File: src/rtl/div_pkg.sv
// div_pkg: shared definitions for the RV32M divide sequencer.
//   - op encodings carried on in_op
//   - sequencer state encoding
//   - RISC-V special-case quotient constants
//   - small op-decoding helpers
package div_pkg;

    localparam int DIV_XLEN  = 32;
    localparam int DIV_TAG_W = 5;

    typedef enum logic [1:0] {
        DIV_OP_DIV  = 2'b00,
        DIV_OP_DIVU = 2'b01,
        DIV_OP_REM  = 2'b10,
        DIV_OP_REMU = 2'b11
    } div_op_e;

    typedef enum logic [2:0] {
        ST_IDLE = 3'd0,
        ST_PREP = 3'd1,
        ST_CALC = 3'd2,
        ST_FIX  = 3'd3,
        ST_DONE = 3'd4
    } div_state_e;

    // Quotient returned for divide-by-zero and for signed overflow (MIN / -1).
    localparam logic [DIV_XLEN-1:0] DIV0_QUOT = '1;
    localparam logic [DIV_XLEN-1:0] OVF_QUOT  = 32'h8000_0000;

    function automatic logic op_is_signed(input logic [1:0] op);
        return (op == DIV_OP_DIV) || (op == DIV_OP_REM);
    endfunction

    function automatic logic op_is_rem(input logic [1:0] op);
        return (op == DIV_OP_REM) || (op == DIV_OP_REMU);
    endfunction

endpackage

File: src/rtl/div_if.sv
// div_if: request/response bundle between the execute stage and the divide
// sequencer.
//   request : in_valid, in_ready, in_op, in_a, in_b, in_tag
//   control : flush (abort), busy (hazard-unit stall)
//   response: out_valid, out_ready, out_result, out_tag
// master = pipeline side, slave = div_sequencer.
interface div_if
    import div_pkg::*;
#(
    parameter int XLEN  = DIV_XLEN,
    parameter int TAG_W = DIV_TAG_W
);
    logic             in_valid;
    logic             in_ready;
    logic [1:0]       in_op;
    logic [XLEN-1:0]  in_a;
    logic [XLEN-1:0]  in_b;
    logic [TAG_W-1:0] in_tag;
    logic             flush;
    logic             out_valid;
    logic             out_ready;
    logic [XLEN-1:0]  out_result;
    logic [TAG_W-1:0] out_tag;
    logic             busy;

    modport master (
        output in_valid, in_op, in_a, in_b, in_tag, flush, out_ready,
        input  in_ready, out_valid, out_result, out_tag, busy
    );

    modport slave (
        input  in_valid, in_op, in_a, in_b, in_tag, flush, out_ready,
        output in_ready, out_valid, out_result, out_tag, busy
    );
endinterface

File: src/rtl/div_step.sv
// div_step: one combinational restoring-division step.
//   rem      : partial remainder from the previous step
//   dvd_bit  : next dividend bit, shifted in at the bottom
//   divisor  : unsigned divisor
//   rem_next : partial remainder after the step
//   q_bit    : quotient bit produced by this step
module div_step #(
    parameter int XLEN = 32
) (
    input  logic [XLEN-1:0] rem,
    input  logic            dvd_bit,
    input  logic [XLEN-1:0] divisor,
    output logic [XLEN-1:0] rem_next,
    output logic            q_bit
);
    // The shift keeps the bit that falls off the top so the compare stays
    // exact even for divisors with the MSB set.
    logic [XLEN:0] shifted;

    always_comb begin
        shifted  = {rem, dvd_bit};
        q_bit    = (shifted >= {1'b0, divisor});
        // The difference is below divisor, so XLEN bits hold it exactly.
        rem_next = q_bit ? (shifted[XLEN-1:0] - divisor) : shifted[XLEN-1:0];
    end
endmodule

File: src/rtl/div_sequencer.sv
// div_sequencer: multi-cycle RV32M divider control (DIV, DIVU, REM, REMU).
//   clk, rst_n : clock, asynchronous active-low reset
//   bus        : div_if slave port (request handshake, flush, busy,
//                result handshake)
// Flow: IDLE -accept-> PREP -> CALC (XLEN steps) -> FIX -> DONE -> IDLE.
// Divide-by-zero and signed overflow short-circuit PREP -> DONE.
module div_sequencer
    import div_pkg::*;
#(
    parameter int XLEN  = DIV_XLEN,
    parameter int TAG_W = DIV_TAG_W
) (
    input logic  clk,
    input logic  rst_n,
    div_if.slave bus
);
    localparam int              CNT_W   = $clog2(XLEN);
    localparam logic [XLEN-1:0] MIN_NEG = {1'b1, {(XLEN-1){1'b0}}};

    div_state_e       state;
    logic [1:0]       op;
    logic [XLEN-1:0]  a_q;
    logic [XLEN-1:0]  b_q;
    logic [XLEN-1:0]  dvd;
    logic [XLEN-1:0]  dvs;
    logic [XLEN-1:0]  rem;
    logic [XLEN-1:0]  quot;
    logic [CNT_W-1:0] count;
    logic             neg_q;
    logic             neg_r;

    logic             signed_op;
    logic [XLEN-1:0]  a_abs;
    logic [XLEN-1:0]  b_abs;
    logic [XLEN-1:0]  step_rem;
    logic             step_q;

    // Magnitudes for signed ops; MIN_NEG maps onto itself, which is the
    // correct unsigned magnitude.
    always_comb begin
        signed_op = op_is_signed(op);
        a_abs     = (signed_op && a_q[XLEN-1]) ? -a_q : a_q;
        b_abs     = (signed_op && b_q[XLEN-1]) ? -b_q : b_q;
    end

    div_step #(.XLEN(XLEN)) u_step (
        .rem      (rem),
        .dvd_bit  (dvd[count]),
        .divisor  (dvs),
        .rem_next (step_rem),
        .q_bit    (step_q)
    );

    always_ff @(posedge clk or negedge rst_n) begin
        if (!rst_n) begin
            state          <= ST_IDLE;
            op             <= '0;
            a_q            <= '0;
            b_q            <= '0;
            dvd            <= '0;
            dvs            <= '0;
            rem            <= '0;
            quot           <= '0;
            count          <= '0;
            neg_q          <= 1'b0;
            neg_r          <= 1'b0;
            bus.in_ready   <= 1'b1;
            bus.out_valid  <= 1'b0;
            bus.busy       <= 1'b0;
            bus.out_result <= '0;
            bus.out_tag    <= '0;
        end else if (bus.flush) begin
            // Abort wins over both handshakes; nothing is emitted.
            state         <= ST_IDLE;
            bus.in_ready  <= 1'b1;
            bus.out_valid <= 1'b0;
            bus.busy      <= 1'b0;
        end else begin
            case (state)
                ST_IDLE: begin
                    if (bus.in_valid) begin
                        op           <= bus.in_op;
                        a_q          <= bus.in_a;
                        b_q          <= bus.in_b;
                        bus.out_tag  <= bus.in_tag;
                        state        <= ST_PREP;
                        bus.in_ready <= 1'b0;
                        bus.busy     <= 1'b1;
                    end
                end
                ST_PREP: begin
                    if (b_q == '0) begin
                        quot           <= DIV0_QUOT;
                        rem            <= a_q;
                        bus.out_result <= op_is_rem(op) ? a_q : DIV0_QUOT;
                        bus.out_valid  <= 1'b1;
                        state          <= ST_DONE;
                    end else if (signed_op && (a_q == MIN_NEG) && (b_q == '1)) begin
                        quot           <= OVF_QUOT;
                        rem            <= '0;
                        bus.out_result <= op_is_rem(op) ? '0 : OVF_QUOT;
                        bus.out_valid  <= 1'b1;
                        state          <= ST_DONE;
                    end else begin
                        dvd   <= a_abs;
                        dvs   <= b_abs;
                        neg_q <= signed_op & (a_q[XLEN-1] ^ b_q[XLEN-1]);
                        neg_r <= signed_op & a_q[XLEN-1];
                        count <= CNT_W'(XLEN - 1);
                        rem   <= '0;
                        quot  <= '0;
                        state <= ST_CALC;
                    end
                end
                ST_CALC: begin
                    rem         <= step_rem;
                    quot[count] <= step_q;
                    count       <= count - 1'b1;
                    if (count == '0) begin
                        state <= ST_FIX;
                    end
                end
                ST_FIX: begin
                    // Remainder sign follows the dividend, quotient sign is
                    // the XOR of operand signs.
                    bus.out_result <= op_is_rem(op) ? (neg_r ? -rem : rem)
                                                    : (neg_q ? -quot : quot);
                    bus.out_valid  <= 1'b1;
                    state          <= ST_DONE;
                end
                ST_DONE: begin
                    if (bus.out_ready) begin
                        bus.out_valid <= 1'b0;
                        bus.in_ready  <= 1'b1;
                        bus.busy      <= 1'b0;
                        state         <= ST_IDLE;
                    end
                end
                default: begin
                    state         <= ST_IDLE;
                    bus.in_ready  <= 1'b1;
                    bus.out_valid <= 1'b0;
                    bus.busy      <= 1'b0;
                end
            endcase
        end
    end
endmodule

File: src/flat_wrapper.sv
// flat-port wrapper written by rule: the top's interface ports become plain ports
module div_sequencer_flat import div_pkg::*;
#(
    parameter int XLEN  = DIV_XLEN,
    parameter int TAG_W = DIV_TAG_W
)
  (clk, rst_n, bus_in_valid, bus_in_op, bus_in_a, bus_in_b, bus_in_tag, bus_flush, bus_out_ready, bus_in_ready, bus_out_valid, bus_out_result, bus_out_tag, bus_busy);
  div_if #(.XLEN(XLEN), .TAG_W(TAG_W)) bus_i ();
  input logic clk;
  input logic rst_n;
  input wire logic [$bits(bus_i.in_valid)-1:0] bus_in_valid;
  input wire logic [$bits(bus_i.in_op)-1:0] bus_in_op;
  input wire logic [$bits(bus_i.in_a)-1:0] bus_in_a;
  input wire logic [$bits(bus_i.in_b)-1:0] bus_in_b;
  input wire logic [$bits(bus_i.in_tag)-1:0] bus_in_tag;
  input wire logic [$bits(bus_i.flush)-1:0] bus_flush;
  input wire logic [$bits(bus_i.out_ready)-1:0] bus_out_ready;
  output wire logic [$bits(bus_i.in_ready)-1:0] bus_in_ready;
  output wire logic [$bits(bus_i.out_valid)-1:0] bus_out_valid;
  output wire logic [$bits(bus_i.out_result)-1:0] bus_out_result;
  output wire logic [$bits(bus_i.out_tag)-1:0] bus_out_tag;
  output wire logic [$bits(bus_i.busy)-1:0] bus_busy;
  assign bus_i.in_valid = bus_in_valid;
  assign bus_i.in_op = bus_in_op;
  assign bus_i.in_a = bus_in_a;
  assign bus_i.in_b = bus_in_b;
  assign bus_i.in_tag = bus_in_tag;
  assign bus_i.flush = bus_flush;
  assign bus_i.out_ready = bus_out_ready;
  assign bus_in_ready = bus_i.in_ready;
  assign bus_out_valid = bus_i.out_valid;
  assign bus_out_result = bus_i.out_result;
  assign bus_out_tag = bus_i.out_tag;
  assign bus_busy = bus_i.busy;
  div_sequencer #(.XLEN(XLEN), .TAG_W(TAG_W)) u_core (.clk(clk), .rst_n(rst_n), .bus(bus_i));
endmodule
File: config.mk
export PLATFORM = ihp-sg13g2
export DESIGN_NAME = div_sequencer_flat
export DESIGN_NICKNAME = d
export VERILOG_FILES = /design/src/rtl/div_pkg.sv /design/src/rtl/div_if.sv /design/src/rtl/div_step.sv /design/src/rtl/div_sequencer.sv /design/src/flat_wrapper.sv
export SDC_FILE = /design/constraint.sdc
export NUM_CORES = 1
export LEC_CHECK = 0
export ABC_AREA = 1
export BUFFER_PORTS_ARGS = -buffer_cell sg13g2_buf_2
export CAP_MARGIN = 25
export CORE_MARGIN = 25
export CORE_UTILIZATION = 40
export DETAILED_ROUTE_END_ITERATION = 10
export PLACE_DENSITY_LB_ADDON = 0.25
export SLEW_MARGIN = 40
export SYNTH_ARGS = -nofsm -noshare
export SYNTH_HDL_FRONTEND = slang
export SYNTH_SLANG_ARGS = --single-unit
File: constraint.sdc
create_clock -name clk -period 5.9 [get_ports clk]
set_input_delay 0.59 -clock clk [delete_from_list [all_inputs] [get_ports clk]]
set_output_delay 0.59 -clock clk [all_outputs]
set_load 0.02 [all_outputs]
# After elaboration in Yosys (flattened, before gate mapping)
# Cells that the tools add are included.
# Widths: inputs -> output; s select.
totals:
  output_inout_bits: 40
  elab_cells: 114
  in_bits: 76
  ff_bits: 244
classes:
  reduce_logical: 23
  n_addsub: 6
  mux: 43
  eq_ne: 17
  magnitude_cmp: 3
  n_bitwise: 6
op_table:
  columns: ["cell", "count"]
  rows:
  - ["$mux 32", 13]
  - ["$pmux 32 s2", 3]
  - ["$neg 32->32", 4]
  - ["$eq 32x32->1 const B", 2]
  - ["$ge 33x32->1", 1]
  - ["$bwmux 32", 1]
  - ["$logic_not 32->1", 1]
  - ["$sub 32x32->32", 1]
  - ["$mux 3", 6]
  - ["$pmux 3 s5", 1]
  - ["$reduce_and 3->1", 5]
  - ["$mux 1", 11]
  - ["$mux 5", 2]
  - ["$pmux 5 s2", 1]
  - ["$reduce_and 4->1", 2]
  - ["$eq 3x2->1 const B", 2]
  - ["$lt 5x6->1 const B", 1]
  - ["$ne 3x3->1 const B", 2]
  - ["$pmux 1 s3", 2]
  - ["$bmux 1 s5", 1]
  - ["$demux 1 s5", 1]
  - ["$ge 5x1->1 const B", 1]
  - ["$logic_and 1x1->1", 5]
  - ["$logic_not 5->1", 1]
  - ["20 further kinds", 28]

# Logic depth before layout (Yosys ltp)
# Gate-level depths: netlist of the first run.
depth:
  ltp_word: 8
  ltp_mapped: 40
  ltp_nobuf: 36

# By module
# Synthesis of the first run repeated with hierarchy kept, for this count alone.
hier_totals:
  hier_cells: 2131
  hier_area_um2: 29310.3
modules_own_cells:
  columns: ["module", "area_per_inst_um2", "seq_area_each_um2", "instances", "cells_per_inst"]
  rows:
  - ["div_sequencer", 25975.5, 11953.3, 1, 1780]
  - ["div_step", 3334.8, 0.0, 1, 351]

# Least setup slack after synthesis of the first run
# Ideal clock, no wire load.
synth_path:
  path_kind: "reg-to-reg"
  startpoint: "register u_core.b_q[2]"
  endpoint: "register u_core.bus.out_result[11] (netlist name)"
  path_slack_ps: 3023
  required_ps: 5777
  path_stages_with_launch: 37
  n_path_buf: 2
  t_arrival_ps: 2754
  setup_ps: 123
  cell_sequence: "dfrbpq_1 > inv_1 > nand3_1 > nand2b_1 > nor2_2 > nand2_2 > nor2_2 > nand3_1 > nor2_1 > nand2_1 > nor2_1 > nand2_2 > nor2_2 > nand2_1 > nor2_2 > nand2_2 > nor2_2 > nand2_1 > nor2_2 > nand2_2 > nor2_2 > nand2_1 > nor2_2 > nand2_2 > nor3_2 > nand2_1 > nor2_2 > nand3_1 > nor2_2 > inv_4 > nand2_1 > nor2b_2 > inv_2 > nand2_2 > buf_8 > buf_16 > mux2_2"
synth_lines:
  columns: ["element", "line_no", "rtl"]
  rows:
  - ["start, declared", "div_sequencer.sv:23", "logic [XLEN-1:0] b_q;"]
  - ["start signal, assigned", "div_sequencer.sv:84", "b_q <= bus.in_b;"]

# Final worst setup path of the first run
layout_path:
  startpoint: "register u_core.a_q[0]"
  endpoint: "register u_core.dvd[23]"
layout_via:
  elab_chain_len: 5
layout_lines:
  columns: ["element", "line_no", "rtl"]
  rows:
  - ["start, declared", "div_sequencer.sv:22", "logic [XLEN-1:0] a_q;"]
  - ["start signal, assigned", "div_sequencer.sv:83", "a_q <= bus.in_a;"]
  - ["branches (longest 5 deep; another with $neg 32->32)", null, null]
  - ["end signal, assigned", "div_sequencer.sv:105", "dvd <= a_abs;"]
  - ["end, declared", "div_sequencer.sv:24", "logic [XLEN-1:0] dvd;"]
# Several ways; the timed one is not identified.
# A chain may end at the register's enable or synchronous reset.

==> results of run 1 <==
[layer usage]
metal	vias up	GRT usage
Metal4	6	0.001188
Metal3	315	0.1437
Metal1	7638	-
Metal2	6557	0.1850
Metal5	-	0
[worst max-delay path by stage]
stage | slack [ns] | end | start | cells after the start
final | 1.64 | u_core.dvd[23] | u_core.a_q[0] | 36
after detailed placement | 1.72 | u_core.dvs[5] | u_core.b_q[2] | 38
after CTS | 1.68 | u_core.dvd[23] | u_core.b_q[2] | 39
after global placement | 1.83 | u_core.dvd[23] | u_core.a_q[1] | 36
after floorplan | 3.02 | u_core.bus.out_result[11] | u_core.b_q[2] | 36
after global routing | 1.14 | u_core.dvd[23] | u_core.b_q[2] | 39
[power groups by stage]
stage / Clock (mW) / Sequential, mW / Combinational, mW
floorplan: 0 / 3.48 / 2.65
global placement: 0 / 3.72 / 3.09
detailed placement: 0 / 3.73 / 3.12
CTS: 1.42 / 3.71 / 3.13
global route: 1.48 / 3.79 / 3.53
finish: 1.41 / 3.71 / 3.15
[Yosys cell counts, types with 3 or more instances]
cell | instances | area, um^2
nand3b_1 | 25 | 317.5
nor2_2 | 42 | 457.2
mux2_1 | 23 | 417.3
nor2b_1 | 38 | 344.7
inv_4 | 9 | 97.98
nand2b_1 | 23 | 208.7
a21oi_1 | 210 | 1905
buf_2 | 26 | 235.9
nand2_2 | 30 | 326.6
buf_16 | 10 | 453.6
a221oi_1 | 4 | 58.06
mux2_2 | 6 | 119.8
nand2_1 | 302 | 2192
a22oi_1 | 57 | 618.4
dfrbpq_1 | 244 | 11950
buf_8 | 31 | 731.2
nor3_1 | 30 | 272.2
nand2b_2 | 3 | 43.55
buf_4 | 18 | 261.3
inv_1 | 189 | 1029
inv_2 | 17 | 123.4
xnor2_1 | 75 | 1089
nor4_1 | 4 | 43.55
and2_1 | 6 | 54.43
nand3_1 | 114 | 1034
a21oi_2 | 5 | 72.58
buf_1 | 84 | 609.6
nand4_1 | 12 | 130.6
nor3_2 | 4 | 65.32
xor2_1 | 23 | 333.8
a21o_1 | 5 | 63.50
o21ai_1 | 226 | 2050
nor2_1 | 282 | 2047
[worst max-delay path, delay by kind of cell (launching register included)]
family                 cells  cell delay (ns)
AOI/OAI and AO/OA          1             0.05
and+or+nand+nor           29             2.94
buffers and inverters      6             0.93
DFF                        1             0.20
[flip-flops by register name (all words and copies together) (netlist names)]
register,flops
u_core.bus.in_ready,1
u_core.bus.out_tag,5
u_core.op,2
u_core.neg_q,1
u_core.neg_r,1
u_core.dvs,32
u_core.bus.busy,1
u_core.bus.out_valid,1
u_core.b_q,32
u_core.bus.out_result,32
u_core.state,3
u_core.quot,32
u_core.dvd,32
u_core.a_q,32
u_core.rem,32
u_core.count,5
[cells by family after synthesis]
| logic type | Yosys count |
|---|---|
| and+or+nand+nor | 919 |
| AOI/OAI and AO/OA | 507 |
| buffers and inverters | 384 |
| DFF | 244 |
| xor gates and xnor gates | 98 |
| muxes | 29 |
[area by class of cell]
class                      count  area [um^2]
fill                        4576        41430
multi-input combinational   1553        14310
sequential                   244        11950
timing repair buffer         305         2422
clock buffer                  41         1664
inverter                     215         1250
clock inverter                 1        10.89
[metrics by stage]
| stage | cells | instance area [um^2] | total power, mW |
|---|---|---|---|
| 6_report | 2359 | 31610 | 8.260 |
| 3_5_place_dp | 2317 | 29940 | 6.842 |
| 5_1_grt | 2359 | 31610 | 8.793 |
| 3_3_place_gp | 2317 | 29940 | 6.802 |
| 2_1_floorplan | 2181 | 29810 | 6.127 |
| 4_1_cts | 2359 | 31610 | 8.258 |
==> results_dict.tcl, run 1 <==
set metrics [dict create \
    status "completed" \
    pwr-share-seq 0.449 \
    slew_headroom 0.6605 \
    avgSynthCellArea_um2 13.67 \
    dieWidth_um 323.0 \
    grt_overflow 0 \
    synth.distinct_cells 36 \
    cpPeakStageDelay_ns 0.20 \
    antenna_found_initial 0 \
    path_max_fanout 8 \
    drive_gt1_frac 0.1162 \
    ys.flop_type "dfrbpq_1" \
    critPathKind "reg -> reg" \
    rsz0062_at_grt "no" \
    ir_worst_vdd_v 0.006348 \
    start_util 0.4081 \
    core_um2 73040 \
    viasPerCell 6.153 \
    ys_seq_elements 244 \
    arrival_ns 4.43 \
    synth_comb_area_leader "simple AND/OR/NAND/NOR gates" \
    p_leak_nw 2727 \
    synth_warnings 1 \
    r2r_start "u_core.a_q[0]" \
    dieArea_um2 104300 \
    combPwrFrac 0.381 \
    reg2reg_slack_ns 1.64 \
    metal4_length_um 1866 \
    clock.fmax_ghz 0.2348 \
    final_antenna_net_count 0 \
    tns_ns 0 \
    cp-start-kind "flip-flop" \
    slowest_stage "dfrbpq_1" \
    nets 2435 \
    cts_made_buffers 40 \
    period_share 0.7220 \
    preCtsSetupSlack_ns 1.723 \
    p_int_mw 5.319 \
    drv_slew 0 \
    drc_errors 0 \
    hp-start "u_core.bus.out_result[2]" \
    min_path_cells 2 \
    worstSetupEndpointType "flip-flop" \
    yosysSeqAreaShare 0.4010 \
    n_tap_cell 0 \
    cts_tree "built" \
    sw_frac_of_total 0.3557 \
    cts_resized 0 \
    cts_sinks 244 \
    p_clk_frac 0.170 \
    io_pins 116 \
    dr_total_vias 14516 \
    portBuffers 115 \
    diodes 0 \
    grt_pass1_wl_um 99480 \
    place_congestion 0.5103 \
    final_core_util 0.4328 \
    r2r_end "u_core.dvd[23]" \
    holdBufCountCts 0 \
    syn-cell-area_um2 29810 \
    grt_max_degree 9 \
    root_buffer "buf_8" \
    cap_violations 0 \
    area_delta_synth_final_pct 6.056 \
    wire_per_inst_um 27.83 \
    htreeDepth 3 \
    min_to "u_core.bus.out_result[2]" \
    rr_worst_depth 36 \
    grtUsageTotal 0.08157 \
    routed.top_layer "Metal5" \
    fin_crit_ns 4.260 \
    clock_skew_ns 0.01352 \
    required_ns 6.07 \
    layout_commonest_cell "nand2_1" \
    drv_fanout 0 \
    grt_pass1_vias 14689 \
    synth_xor_xnor_area_share 0.04772 \
    clk_pin_slew_ns 0.03 \
    worst_hold_slack_ns 0.2835 \
    clkLatencyLatePin_ns 0.31 \
    synthMuxAreaShare 0.01802 \
    cts_buffer_depth 3 \
    hold_violations 0 \
    wl_metal2_um 32030 \
    power_density_nw_per_um2 261.3 \
    worst_hold_path_type "reg -> reg" \
    switching_power_mw 2.938 \
    dr.pass1.iters 5 \
    cts_setup_buffers 0 \
    row_count 71 \
    worstMarginPinSlew_ns 0.8514 \
    dpl.hpwl_um 53830 \
    final_cell_mix "nand2_1 (302), nor2_1 (282), dfrbpq_1 (244)" \
    syn_nets 2257 \
    crit_path_frequent_cell "nand2_2" \
    route.metal3.wl_um 31710 \
    setup_slack_ns 1.640 \
    drtIter0Drc 874 \
    syn_inst 2181 \
    synth-compound-area-share 0.1600 \
    synth-simple-area-share 0.2544 \
    routed_wl_um 65640 \
    setup_viol 0 \
    die_y_um 323.0 \
]
(Power assumes the default switching activity.)
==> run 2: changes to the inputs <==
==> constraint.sdc (replaced) <==
create_clock -name clk -period 4.2 [get_ports clk]
set_input_delay 0.42 -clock clk [delete_from_list [all_inputs] [get_ports clk]]
set_output_delay 0.42 -clock clk [all_outputs]
set_load 0.02 [all_outputs]
==> results_dict.tcl, run 2 (synthesis results as in run 1) <==
set metrics [dict create \
    nets 2440 \
    critPathKind "reg -> reg" \
    grt_pass1_wl_um 100500 \
    core_um2 73040 \
    tns_ns 0 \
    drive_gt1_frac 0.1231 \
    wire_per_inst_um 28.14 \
    ir_worst_vdd_v 0.007679 \
    preCtsSetupSlack_ns 0.2842 \
    cts_sinks 244 \
    grt_max_degree 9 \
    path_max_fanout 8 \
    critPathBufInv 5 \
    placedInstanceArea_um2 30000 \
    arrival_ns 4.07 \
    root_buffer "buf_8" \
    cts_made_buffers 40 \
    htreeDepth 3 \
    fin_area_um2 31700 \
    diodes 0 \
    worst_hold_path_type "reg -> reg" \
    drtIter0Drc 864 \
    power_density_nw_per_um2 368.2 \
    crit_path_frequent_cell "nand2_2" \
    cts_tree "built" \
    dieArea_um2 104300 \
    p_leak_nw 2720 \
    routed_wl_um 66520 \
    status "completed" \
    grt_overflow 0 \
    metal4_length_um 1649 \
    rsz0062_at_grt "no" \
    cap_violations 0 \
    viasPerCell 6.207 \
    clkLatencyLatePin_ns 0.31 \
    hold_violations 0 \
    route.metal3.wl_um 32000 \
    finalPower_mw 11.67 \
    worstMarginPinSlew_ns 0.6900 \
    row_count 71 \
    worst_hold_slack_ns 0.2858 \
    die_y_um 323.0 \
    drv_fanout 0 \
    final_cell_mix "nand2_1 (301), nor2_1 (281), dfrbpq_1 (244)" \
    drc_errors 0 \
    grt_pass1_vias 14856 \
    layout_commonest_cell "nand2_1" \
    slew_headroom 0.7248 \
    setup_viol 0 \
    period_share 0.9300 \
    holdBufCountCts 0 \
    final_antenna_net_count 0 \
    portBuffers 115 \
    clk_pin_slew_ns 0.03 \
    dr_total_vias 14673 \
    drv_slew 0 \
    cp_top_family "simple AND/OR/NAND/NOR gates" \
    place_congestion 0.5241 \
    dieWidth_um 323.0 \
    worstSetupEndpointType "flip-flop" \
    start_util 0.4081 \
    slowest_stage "dfrbpq_1" \
    fin_crit_ns 3.906 \
    dr.pass1.iters 5 \
    cts_buffer_depth 3 \
    area_delta_synth_final_pct 6.349 \
    dpl.hpwl_um 54790 \
    required_ns 4.37 \
    stdcell_count 2364 \
    cpPeakStageDelay_ns 0.21 \
    grtUsageTotal 0.08293 \
    n_tap_cell 0 \
    final_core_util 0.4340 \
    clock.fmax_ghz 0.2560 \
    setup_slack_ns 0.2940 \
    antenna_found_initial 0 \
    cp-start-kind "flip-flop" \
    placed_cells 2322 \
    io_pins 116 \
    clock_skew_ns 0.01557 \
    wl_metal2_um 32860 \
    cts_setup_buffers 0 \
]
run 2: area by class of cell:
cell class	instances	area (um^2)
clock buffers	41	1664
inverters	215	1250
fillers	4610	41340
repair buffers	310	2495
flip-flops and latches	244	11950
clock inverters	1	10.89
multi-input cells	1553	14330
run 2: worst paths after layout:
kind / start / slack [ns] / cells after the start / end
max in group asynchronous: rst_n / 2.77 / 5 / u_core.quot[9]
min in group asynchronous: rst_n / 0.60 / 2 / u_core.bus.out_tag[2]
worst max-delay path: u_core.a_q[0] / 0.29 / 34 / u_core.bus.out_result[3]
worst min register to register: u_core.bus.out_result[19] / 0.29 / 2 / u_core.bus.out_result[19]
worst min-delay path: u_core.bus.out_result[19] / 0.29 / 2 / u_core.bus.out_result[19]
worst max register to register: u_core.a_q[0] / 0.29 / 34 / u_core.bus.out_result[3]
run 2: worst min-delay path: cells and delay by family, from the launching register on:
kind	cells	cell delay [ns]
AOI/OAI and AO/OA	1	0.04
DFF	1	0.17
and+or+nand+nor	1	0.04
run 2: layer usage:
layer,GRT usage,share of wire,vias to the layer above
Metal5,0,0.00018,-
Metal2,0.1899,0.49,6734
Metal1,-,-,7652
Metal4,0.0008605,0.025,4
Metal3,0.1449,0.48,283
run 2: power by group:
part	internal, mW	switching, mW
registers	4.54	0.676
logic	1.69	2.79
clock network	1.26	0.716
total	7.49	4.18
run 2: what timing repair did:
action                                  4_1_cts  5_1_grt
gates resized for setup                       0        7
endpoints found under the hold margin         0        0
endpoints found under the setup margin        0       41
